<file path="src/rtl/motion_command_sequencer_pkg.sv">
// Shared definitions for the motion command sequencer: field offsets, FSM states, symbolic field values.
// Latency: n/a (declarations only).
// Backpressure: n/a (declarations only).
package motion_defs;

    // Field positions, given as offsets below the top bit of the enclosing field.
    // direction sits at CMD_W-DIR_BIT, command_type at CMD_W-TYPE_BIT,
    // and the curve flag at ANGLE_W-CURVE_BIT.
    localparam int DIR_BIT   = 1;
    localparam int TYPE_BIT  = 2;
    localparam int CURVE_BIT = 1;

    // Sequencer FSM states.
    typedef enum logic [1:0] {
        ST_IDLE  = 2'd0,
        ST_ISSUE = 2'd1,
        ST_BUSY  = 2'd2
    } state_t;

    // Symbolic field values.
    localparam logic DIR_FWD      = 1'b0;
    localparam logic DIR_REV      = 1'b1;
    localparam logic CMD_STRAIGHT = 1'b0;
    localparam logic CMD_TURN     = 1'b1;

endpackage

</file>
<file path="src/rtl/motion_cmd_fifo.sv">
// Circular command buffer with push/pop/flush and occupancy count.
// Latency: a push is visible at the head one cycle later; pop data is combinational from the head.
// Backpressure: full refuses pushes (no bypass on simultaneous pop); flush empties and drops a coincident push.
module motion_cmd_fifo #(
    parameter int W     = 10,
    parameter int DEPTH = 4,
    localparam int AW   = $clog2(DEPTH),
    localparam int CW   = $clog2(DEPTH + 1)
) (
    input  logic          clk,
    input  logic          reset,
    input  logic          push,
    input  logic [W-1:0]  push_dat,
    input  logic          pop,
    input  logic          flush,
    output logic [W-1:0]  pop_dat,
    output logic          full,
    output logic          empty,
    output logic [CW-1:0] count
);

    logic [W-1:0]  mem [DEPTH];
    logic [AW-1:0] wr_ptr;
    logic [AW-1:0] rd_ptr;
    logic          do_push;
    logic          do_pop;

    assign full    = (count == CW'(DEPTH));
    assign empty   = (count == '0);
    assign do_push = push && !full && !flush;
    assign do_pop  = pop && !empty;
    assign pop_dat = mem[rd_ptr];

    // Storage write; contents need no reset since count gates every read.
    always_ff @(posedge clk) begin
        if (do_push) begin
            mem[wr_ptr] <= push_dat;
        end
    end

    // Pointers wrap naturally at DEPTH (power of two); flush rewinds both.
    always_ff @(posedge clk) begin
        if (reset || flush) begin
            wr_ptr <= '0;
            rd_ptr <= '0;
        end else begin
            if (do_push) wr_ptr <= wr_ptr + AW'(1);
            if (do_pop)  rd_ptr <= rd_ptr + AW'(1);
        end
    end

    // Occupancy: flush wins over everything, push+pop leaves it unchanged.
    always_ff @(posedge clk) begin
        if (reset || flush) begin
            count <= '0;
        end else if (do_push && !do_pop) begin
            count <= count + CW'(1);
        end else if (do_pop && !do_push) begin
            count <= count - CW'(1);
        end
    end

endmodule

</file>
<file path="src/rtl/motion_command_sequencer.sv">
// Queues packed motion commands and issues them one at a time with a start/done handshake.
// Latency: command pushed at edge k into an idle, empty sequencer shows exec_start after edge k+1; one bubble after done.
// Backpressure: cmd_in_ready drops while the queue is full. Optional watchdog: MOTION_WATCHDOG_EN.
module motion_command_sequencer
    import motion_defs::*;
#(
    parameter int ANGLE_W     = 8,
    parameter int DEPTH       = 4,
    parameter int WDOG_CYCLES = 1000000,
    localparam int CMD_W      = ANGLE_W + 2,
    localparam int CNT_W      = $clog2(DEPTH + 1)
) (
    input  logic               clk,
    input  logic               reset,
    input  logic [CMD_W-1:0]   cmd_in,
    input  logic               cmd_in_valid,
    output logic               cmd_in_ready,
    input  logic               flush,
    output logic               exec_start,
    input  logic               exec_done,
    output logic               direction,
    output logic               command_type,
    output logic               curved,
    output logic [ANGLE_W-2:0] angle,
    output logic               busy,
    output logic [CNT_W-1:0]   fifo_count,
    output logic               watchdog_err
);

    state_t           state;
    state_t           state_nxt;
    logic             pop;
    logic             fifo_full;
    logic             fifo_empty;
    logic [CMD_W-1:0] head_dat;
    logic             wdog_hit;

    motion_cmd_fifo #(
        .W     (CMD_W),
        .DEPTH (DEPTH)
    ) u_fifo (
        .clk      (clk),
        .reset    (reset),
        .push     (cmd_in_valid),
        .push_dat (cmd_in),
        .pop      (pop),
        .flush    (flush),
        .pop_dat  (head_dat),
        .full     (fifo_full),
        .empty    (fifo_empty),
        .count    (fifo_count)
    );

    assign cmd_in_ready = !fifo_full;
    assign exec_start   = (state == ST_ISSUE);
    assign busy         = (state != ST_IDLE);

    // State register.
    always_ff @(posedge clk) begin
        if (reset) begin
            state <= ST_IDLE;
        end else begin
            state <= state_nxt;
        end
    end

    // Next state and pop request; exec_done matters only in BUSY.
    always_comb begin
        state_nxt = state;
        pop       = 1'b0;
        case (state)
            ST_IDLE: begin
                if (!fifo_empty) begin
                    pop       = 1'b1;
                    state_nxt = ST_ISSUE;
                end
            end
            ST_ISSUE: state_nxt = ST_BUSY;
            ST_BUSY: begin
                if (exec_done || wdog_hit) begin
                    state_nxt = ST_IDLE;
                end
            end
            default: state_nxt = ST_IDLE;
        endcase
    end

    // Field registers load on pop and hold until the next pop.
    always_ff @(posedge clk) begin
        if (reset) begin
            direction    <= 1'b0;
            command_type <= 1'b0;
            curved       <= 1'b0;
            angle        <= '0;
        end else if (pop) begin
            direction    <= head_dat[CMD_W-DIR_BIT];
            command_type <= head_dat[CMD_W-TYPE_BIT];
            curved       <= head_dat[ANGLE_W-CURVE_BIT];
            angle        <= head_dat[ANGLE_W-2:0];
        end
    end

`ifdef MOTION_WATCHDOG_EN
    localparam int WDOG_W = $clog2(WDOG_CYCLES + 1);

    logic [WDOG_W-1:0] wdog_cnt;

    // A done arriving on the limit cycle is a normal completion, not a timeout.
    assign wdog_hit = (state == ST_BUSY) && !exec_done &&
                      (wdog_cnt == WDOG_W'(WDOG_CYCLES - 1));

    // Cycle counter: zero on the first BUSY cycle, counting each BUSY cycle.
    always_ff @(posedge clk) begin
        if (reset || state == ST_ISSUE) begin
            wdog_cnt <= '0;
        end else if (state == ST_BUSY) begin
            wdog_cnt <= wdog_cnt + WDOG_W'(1);
        end
    end

    // Sticky timeout flag, cleared only by reset.
    always_ff @(posedge clk) begin
        if (reset) begin
            watchdog_err <= 1'b0;
        end else if (wdog_hit) begin
            watchdog_err <= 1'b1;
        end
    end
`else
    assign wdog_hit     = 1'b0;
    assign watchdog_err = 1'b0;
`endif

endmodule

</file>
<file path="config.mk">
export PLATFORM = asap7
export DESIGN_NAME = motion_command_sequencer
export DESIGN_NICKNAME = d
export VERILOG_FILES = /design/src/rtl/motion_command_sequencer_pkg.sv /design/src/rtl/motion_cmd_fifo.sv /design/src/rtl/motion_command_sequencer.sv
export SDC_FILE = /design/constraint.sdc
export NUM_CORES = 1
export LEC_CHECK = 0
export BUFFER_PORTS_ARGS = -buffer_cell BUFx2_ASAP7_75t_R
export CAP_MARGIN = 20
export CORE_MARGIN = 3
export CORE_UTILIZATION = 42
export CORNER = TC
export CTS_BUF_LIST = BUFx8_ASAP7_75t_R
export CTS_CLUSTER_SIZE = 25
export DETAILED_ROUTE_END_ITERATION = 12
export GPL_TIMING_DRIVEN = 0
export PLACE_DENSITY = 0.65
export SLEW_MARGIN = 15
export SYNTH_ARGS = -nofsm -noshare
export SYNTH_HDL_FRONTEND = slang
export SYNTH_HIERARCHICAL = 1
export SYNTH_MINIMUM_KEEP_SIZE = 0
export SYNTH_SLANG_ARGS = --single-unit
export TNS_END_PERCENT = 100
</file>
<file path="constraint.sdc">
# times in ps, capacitances in fF
create_clock -name clk -period 620 [get_ports clk]
set_input_delay 93 -clock clk [delete_from_list [all_inputs] [get_ports clk]]
set_output_delay 93 -clock clk [all_outputs]
set_load 2 [all_outputs]
</file>
# == Word-level counts from Yosys, hierarchy flattened ==
# Memories as Yosys holds them, arrays and structs flattened. A register that Yosys moved wholly into a read port is not among the register bits.
# Index checks and enable logic that the tools add are counted.
# word_totals
mem_count,1
ramBits,40
output_inout_bits,17
word_cells,39
ff_bits,9
# op_classes
eq_ne,5
n_mux,9
add_sub_neg,4
reduce_logical,16
# memory_table
memory,depth,width,rd,rd_clocked_by_memory_dff,write_ports,line,source
u_fifo.mem,4,10,1,1,1,motion_cmd_fifo.sv:22,logic [W-1:0] mem [DEPTH];
# op_table
operator,n
$mux 3,2
$pmux 2 s3,1
$logic_and 1x1->1,5
$logic_not 1->1,5
$add 2x1->2 const B,2
$mux 1,4
$mux 2,2
$ne 2x2->1 const B,2
$reduce_bool 2->1,2
$add 3x1->3 const B,1
$eq 3x3->1 const B,1
$logic_not 3->1,1
$sub 3x1->3 const B,1
$eq 2x1->1 const B,1
$eq 2x2->1 const B,1
$logic_not 2->1,1
$reduce_and 2->1,1
$logic_or 1x1->1,1

# == Logic depth before layout (Yosys ltp) ==
# depth
ltp_word,8
ltp_mapped,8
mapped_depth_nobuf,6

# == Cells and area by module ==
# Netlist, hierarchy kept.
# modules_own_cells
mod,cells_each,instances,area_each_um2,seq_area_each_um2
motion_cmd_fifo,285,1,33.971,14.288
motion_command_sequencer,59,1,7.421,3.499

# == Least setup slack after synthesis ==
# No wires, ideal clock.
# synth_path
path_type,register -> register
from,register u_fifo.count[2]
to,register u_fifo.count[2]
period_less_slack_ps,295.7
t_required_ps,599.4
path_slack_ps,324.3
t_arrival_ps,275.1
path_buffers,2
path_stages_with_launch,9
setup_time_ps,20.6
cell_sequence,DFFHQNx1 AND3x1 BUFx2 NOR2x1 BUFx3 OR2x2 OR3x1 NAND2x1 AND4x1
# synth_via
elab_chain_len,7
word_cells_on_any_way,18
classes_between,add/sub (2); eq/ne (1); mux (4); reduce/logical (11)
# synth_lines
item,line,source
start: declaration,motion_cmd_fifo.sv:19,output logic [CW-1:0] count
start signal: assignment,motion_cmd_fifo.sv:57,count <= count + CW'(1);
start signal: assignment,motion_cmd_fifo.sv:59,count <= count - CW'(1);
$logic_not 3->1 *,motion_cmd_fifo.sv:29,assign empty = (count == '0);
via fifo_empty,motion_command_sequencer.sv:34,logic fifo_empty;
$mux 1 *,motion_command_sequencer.sv:73,if (!fifo_empty) begin
$mux 1 *,motion_command_sequencer.sv:71,case (state)
via pop,motion_command_sequencer.sv:32,logic pop;
$logic_and 1x1->1 *,motion_cmd_fifo.sv:31,assign do_pop = pop && !empty;
$logic_not 1->1,motion_cmd_fifo.sv:56,end else if (do_push && !do_pop) begin
$logic_and 1x1->1,motion_cmd_fifo.sv:56,
$mux 3 or $reduce_bool 2->1 (tied branches),-,
# The timed path passes the listed nets; every way through them passes the cells marked *. The select of a mux whose other input is x is not followed.
# A chain may end at the register's enable or synchronous reset.

# == Final worst setup path ==
# layout_path
from,register u_fifo.count[0]
to,output port cmd_in_ready
# layout_via
elab_chain_len,2
# layout_lines
item,line,source
$eq 3x3->1,motion_cmd_fifo.sv:28,assign full = (count == CW'(DEPTH));
via fifo_full,motion_command_sequencer.sv:33,logic fifo_full;
$logic_not 1->1,motion_command_sequencer.sv:54,assign cmd_in_ready = !fifo_full;
end: declaration,motion_command_sequencer.sv:17,"output logic cmd_in_ready,"
# The timed path passes the listed nets, and every way through them passes these cells.

==> impl_metrics.prom <==
# TYPE chip_impl_metric gauge
chip_impl_metric{name="timing.hold.ws",unit="ps"} 61.9
chip_impl_metric{name="final-max-slew-violation-count",unit=""} 0
chip_impl_metric{name="setup_tns",unit="ps"} 0
chip_impl_info{name="setup.worst_path.end_class",value="output port"} 1
chip_impl_info{name="ff_to_ff_start",value="u_fifo/count[2]$_SDFFE_PP0P_"} 1
chip_impl_metric{name="routed_wirelength",unit="um"} 825
chip_impl_info{name="worst_path_max_delay_cell",value="DFFHQNx1_ASAP7_75t_R"} 1
chip_impl_metric{name="ys_ff_latch",unit=""} 61
chip_impl_metric{name="cts_inserted_buffers",unit=""} 9
chip_impl_metric{name="rr_worst_depth",unit=""} 8
chip_impl_metric{name="areaGrowthSynthToFinish",unit="%"} 15.3
chip_impl_metric{name="setup_violations",unit=""} 0
chip_impl_metric{name="clk_path_buf_depth",unit=""} 2
chip_impl_metric{name="die_x",unit="um"} 15.9
chip_impl_metric{name="leakage_power",unit="nW"} 44.9
chip_impl_metric{name="design.core.area",unit="um2"} 93.4
chip_impl_metric{name="max_stage_delay",unit="ps"} 66
chip_impl_metric{name="ctsHoldBuffers",unit=""} 0
chip_impl_metric{name="numClockSinks",unit=""} 61
chip_impl_metric{name="period_share",unit="%"} 56.0
chip_impl_metric{name="insertion_delay",unit="ps"} 52
chip_impl_metric{name="pre_cts_ws",unit="ps"} 306
chip_impl_metric{name="arrival",unit="ps"} 254
chip_impl_metric{name="hold-path-cell-count",unit=""} 2
chip_impl_metric{name="wl_m4",unit="um"} 76
chip_impl_metric{name="post_route_cells_drive_above_1_share",unit="%"} 29.0
chip_impl_info{name="critical_path.cell_chain",value="AND2x2 -> NAND2x1 -> BUFx2 -> INVx1 -> INVx1 -> BUFx2"} 1
chip_impl_info{name="min_to",value="u_fifo/wr_ptr[1]$_SDFFE_PP0P_"} 1
chip_impl_metric{name="grt_max_degree",unit=""} 13
chip_impl_metric{name="seq_area_frac_synth",unit="%"} 43.0
chip_impl_metric{name="post_cts_resize_count",unit=""} 0
chip_impl_metric{name="start_util",unit="%"} 44.3
chip_impl_info{name="cts_tree",value="built"} 1
chip_impl_metric{name="vias_after_detailed_routing",unit=""} 2952
chip_impl_info{name="rsz_0062_raised_after_global_routing",value="false"} 1
chip_impl_metric{name="dp_hpwl",unit="um"} 627
chip_impl_metric{name="fin_crit",unit="ps"} 347
chip_impl_info{name="worst-setup-path-type",value="reg -> out"} 1
chip_impl_metric{name="routedLengthm2",unit="um"} 384
chip_impl_metric{name="globalRoute.totalOverflow",unit=""} 0
chip_impl_metric{name="via_per_inst",unit=""} 6.42
chip_impl_metric{name="cts-htree-levels",unit=""} 3
chip_impl_metric{name="number_of_search_and_repair_iterations_in_the_first_detailed_routing_pass",unit=""} 4
chip_impl_metric{name="max_cap_viol_count",unit=""} 0
chip_impl_metric{name="total_power",unit="mW"} 0.277
chip_impl_metric{name="ir_worst_vdd",unit="mV"} 1.47
chip_impl_metric{name="path_clk_slew",unit="ps"} 15
chip_impl_metric{name="report.final.hold_viol_count",unit=""} 0
chip_impl_info{name="outcome",value="finished clean"} 1
chip_impl_info{name="synth-main-ff-cell",value="DFFHQNx1_ASAP7_75t_R"} 1
chip_impl_metric{name="floorplan.rows",unit=""} 35
chip_impl_metric{name="drt_first_iter_violations",unit=""} 85
chip_impl_info{name="clk_root_buffer_cell",value="BUFx8_ASAP7_75t_R"} 1
chip_impl_metric{name="antenna_diode_count",unit=""} 0
chip_impl_info{name="hold_path.class",value="in -> reg"} 1
chip_impl_metric{name="p_per_area",unit="nW/um2"} 5800
chip_impl_metric{name="io_buffers",unit=""} 30
chip_impl_metric{name="fin_ws",unit="ps"} 273
chip_impl_metric{name="first_global_vias",unit=""} 2626
chip_impl_metric{name="worst_ep_required_time",unit="ps"} 527
chip_impl_metric{name="post_synthesis_average_cell_area",unit="um2"} 0.120
chip_impl_metric{name="global_route_wire_length_before_repair",unit="mm"} 1.29
chip_impl_metric{name="drc",unit=""} 0
chip_impl_metric{name="route.antenna.remaining_nets",unit=""} 0
chip_impl_metric{name="globalplace.congestion",unit=""} 0.547
chip_impl_metric{name="post-cts-setup-buffers",unit=""} 0
chip_impl_info{name="synth_largest_area_cell",value="DFFHQNx1_ASAP7_75t_R"} 1
chip_impl_metric{name="netlist.area_leader.share",unit="%"} 43.0
chip_impl_info{name="synth_top_cells_by_area",value="DFFHQNx1_ASAP7_75t_R 43%, AO21x1_ASAP7_75t_R 11%, INVx1_ASAP7_75t_R 6.8%, AND3x1_ASAP7_75t_R 5.5%, OA211x2_ASAP7_75t_R 5.4%"} 1
chip_impl_metric{name="max-slew-margin-rel",unit="%"} 67.5
chip_impl_metric{name="synth_cell_type_count",unit=""} 28
chip_impl_metric{name="ios",unit=""} 32
chip_impl_metric{name="m3RoutedLength",unit="um"} 331
chip_impl_metric{name="netlist_area",unit="um2"} 41.4
chip_impl_metric{name="worst_pin_slew",unit="ps"} 104
chip_impl_info{name="min_from",value="reset"} 1
chip_impl_metric{name="finalNetCount",unit=""} 400
chip_impl_metric{name="reg2reg_setup_slack",unit="ps"} 311
chip_impl_metric{name="design.die.area",unit="um2"} 254
chip_impl_info{name="crit-reg2reg-capture",value="u_fifo/count[2]$_SDFFE_PP0P_"} 1
chip_impl_metric{name="synthArstFlopShare",unit="%"} 0
chip_impl_metric{name="final.setup_skew",unit="ps"} 2.90
chip_impl_metric{name="postSynthNetCount",unit=""} 359
chip_impl_metric{name="dieHeight",unit="um"} 15.9
chip_impl_metric{name="syn_inst",unit=""} 344
chip_impl_metric{name="fin_util",unit="%"} 51.1
chip_impl_metric{name="total_of_warnings_raised_by_yosys",unit=""} 33
chip_impl_metric{name="timing.critical_path.fanout_max",unit=""} 10
chip_impl_metric{name="gr-usage-all-layers",unit="%"} 3.94
chip_impl_info{name="start_kind",value="flop"} 1
chip_impl_metric{name="routed_wire_length_per_instance",unit="um"} 1.79
chip_impl_metric{name="max_freq",unit="MHz"} 2880
[worst max-delay path, delay by kind of cell (launching register included)]
family | cells | cell delay, ps
flops | 1 | 66
simple gates | 2 | 55
buf+inv | 4 | 79
[cell families after synthesis]
kind of cell,share of synthesized area (%)
AOI/OAI and AO/OA,22.0
xor gates and xnor gates,1.16
buffers and inverters,11.1
DFF,43.0
other,0.106
and+or+nand+nor,22.6
[cell usage in the layout, fill, tap and decap left out]
cell	instances
AND2x2_ASAP7_75t_R	7
AND3x1_ASAP7_75t_R	26
AND4x1_ASAP7_75t_R	11
AO211x2_ASAP7_75t_R	1
AO21x1_ASAP7_75t_R	54
AOI211x1_ASAP7_75t_R	2
AOI21x1_ASAP7_75t_R	1
BUFx2_ASAP7_75t_R	46
BUFx3_ASAP7_75t_R	5
BUFx6f_ASAP7_75t_R	1
BUFx8_ASAP7_75t_R	10
DFFHQNx1_ASAP7_75t_R	61
INVx1_ASAP7_75t_R	66
INVx2_ASAP7_75t_R	3
INVx3_ASAP7_75t_R	1
INVx4_ASAP7_75t_R	1
NAND2x1_ASAP7_75t_R	15
NAND2x2_ASAP7_75t_R	1
NAND3x1_ASAP7_75t_R	1
NOR2x1_ASAP7_75t_R	12
NOR3x1_ASAP7_75t_R	1
OA211x2_ASAP7_75t_R	19
OA21x2_ASAP7_75t_R	12
OAI21x1_ASAP7_75t_R	2
OR2x2_ASAP7_75t_R	2
OR3x1_ASAP7_75t_R	14
OR4x1_ASAP7_75t_R	10
OR4x2_ASAP7_75t_R	1
TIELOx1_ASAP7_75t_R	1
XNOR2x2_ASAP7_75t_R	2
XOR2x2_ASAP7_75t_R	1
[state kept, by name, indices dropped and copies added (netlist names), named ones only]
name and cells:
direction 1, u_fifo/rd_ptr 2, curved 1, u_fifo/count 3, u_fifo/wr_ptr 2, angle 7, command_type 1, u_fifo/mem 40
state 2
[worst max path at each step]
| stage | endpoint | startpoint | cells past startpoint |
|---|---|---|---|
| 2_1_floorplan | u_fifo/count[2]$_SDFFE_PP0P_ | u_fifo/count[2]$_SDFFE_PP0P_ | 8 |
| 3_3_place_gp | u_fifo/count[2]$_SDFFE_PP0P_ | u_fifo/count[2]$_SDFFE_PP0P_ | 8 |
| 3_5_place_dp | u_fifo/count[2]$_SDFFE_PP0P_ | u_fifo/count[2]$_SDFFE_PP0P_ | 8 |
| 4_1_cts | cmd_in_ready | u_fifo/count[0]$_SDFFE_PP0P_ | 6 |
| 5_1_grt | cmd_in_ready | u_fifo/count[0]$_SDFFE_PP0P_ | 6 |
| 6_report | cmd_in_ready | u_fifo/count[0]$_SDFFE_PP0P_ | 6 |
[cell type report]
type                    instances  area [um2]
repair buffers                 30        2.19
inverters                      65        2.86
clock inverters                 6       0.365
fillers                       517        45.7
plain buffers                  22        1.75
well taps                      70        2.04
flip-flops and latches         61        17.8
tie cells                       1      0.0437
clock buffers                  10        1.75
multi-input cells             195        19.0
[routing by layer]
layer	track usage [%]	vias up	share of wire [%]
M7	0	-	0
M6	0	0	0
M5	1.67	0	4.0
M4	1.71	24	9.2
M3	6.49	149	40
M2	9.54	1552	47
M1	-	1227	-
[where the power goes]
| group | internal [mW] | switching [mW] |
|---|---|---|
| registers | 0.133 | 0.00535 |
| clock network | 0.0572 | 0.0449 |
| logic | 0.0185 | 0.0175 |
[cells in the mapped netlist, types with 2 or more instances]
| library cell | count |
|---|---|
| OAI21x1_ASAP7_75t_R | 2 |
| DFFHQNx1_ASAP7_75t_R | 61 |
| OR2x2_ASAP7_75t_R | 2 |
| AND3x1_ASAP7_75t_R | 26 |
| OA211x2_ASAP7_75t_R | 19 |
| NAND2x1_ASAP7_75t_R | 15 |
| BUFx3_ASAP7_75t_R | 5 |
| XNOR2x2_ASAP7_75t_R | 2 |
| INVx1_ASAP7_75t_R | 64 |
| NOR2x1_ASAP7_75t_R | 12 |
| OR4x1_ASAP7_75t_R | 10 |
| OR3x1_ASAP7_75t_R | 14 |
| AND2x2_ASAP7_75t_R | 7 |
| AO21x1_ASAP7_75t_R | 54 |
| AOI211x1_ASAP7_75t_R | 2 |
| OA21x2_ASAP7_75t_R | 12 |
| AND4x1_ASAP7_75t_R | 11 |
| BUFx2_ASAP7_75t_R | 16 |
[metrics by stage]
stage	cell area, um2	cells
finish	47.7	460
global route	47.7	460
CTS	47.7	460
detailed placement	45.6	444
global placement	45.6	444
floorplan	41.4	344
(Power assumes the default switching activity.)
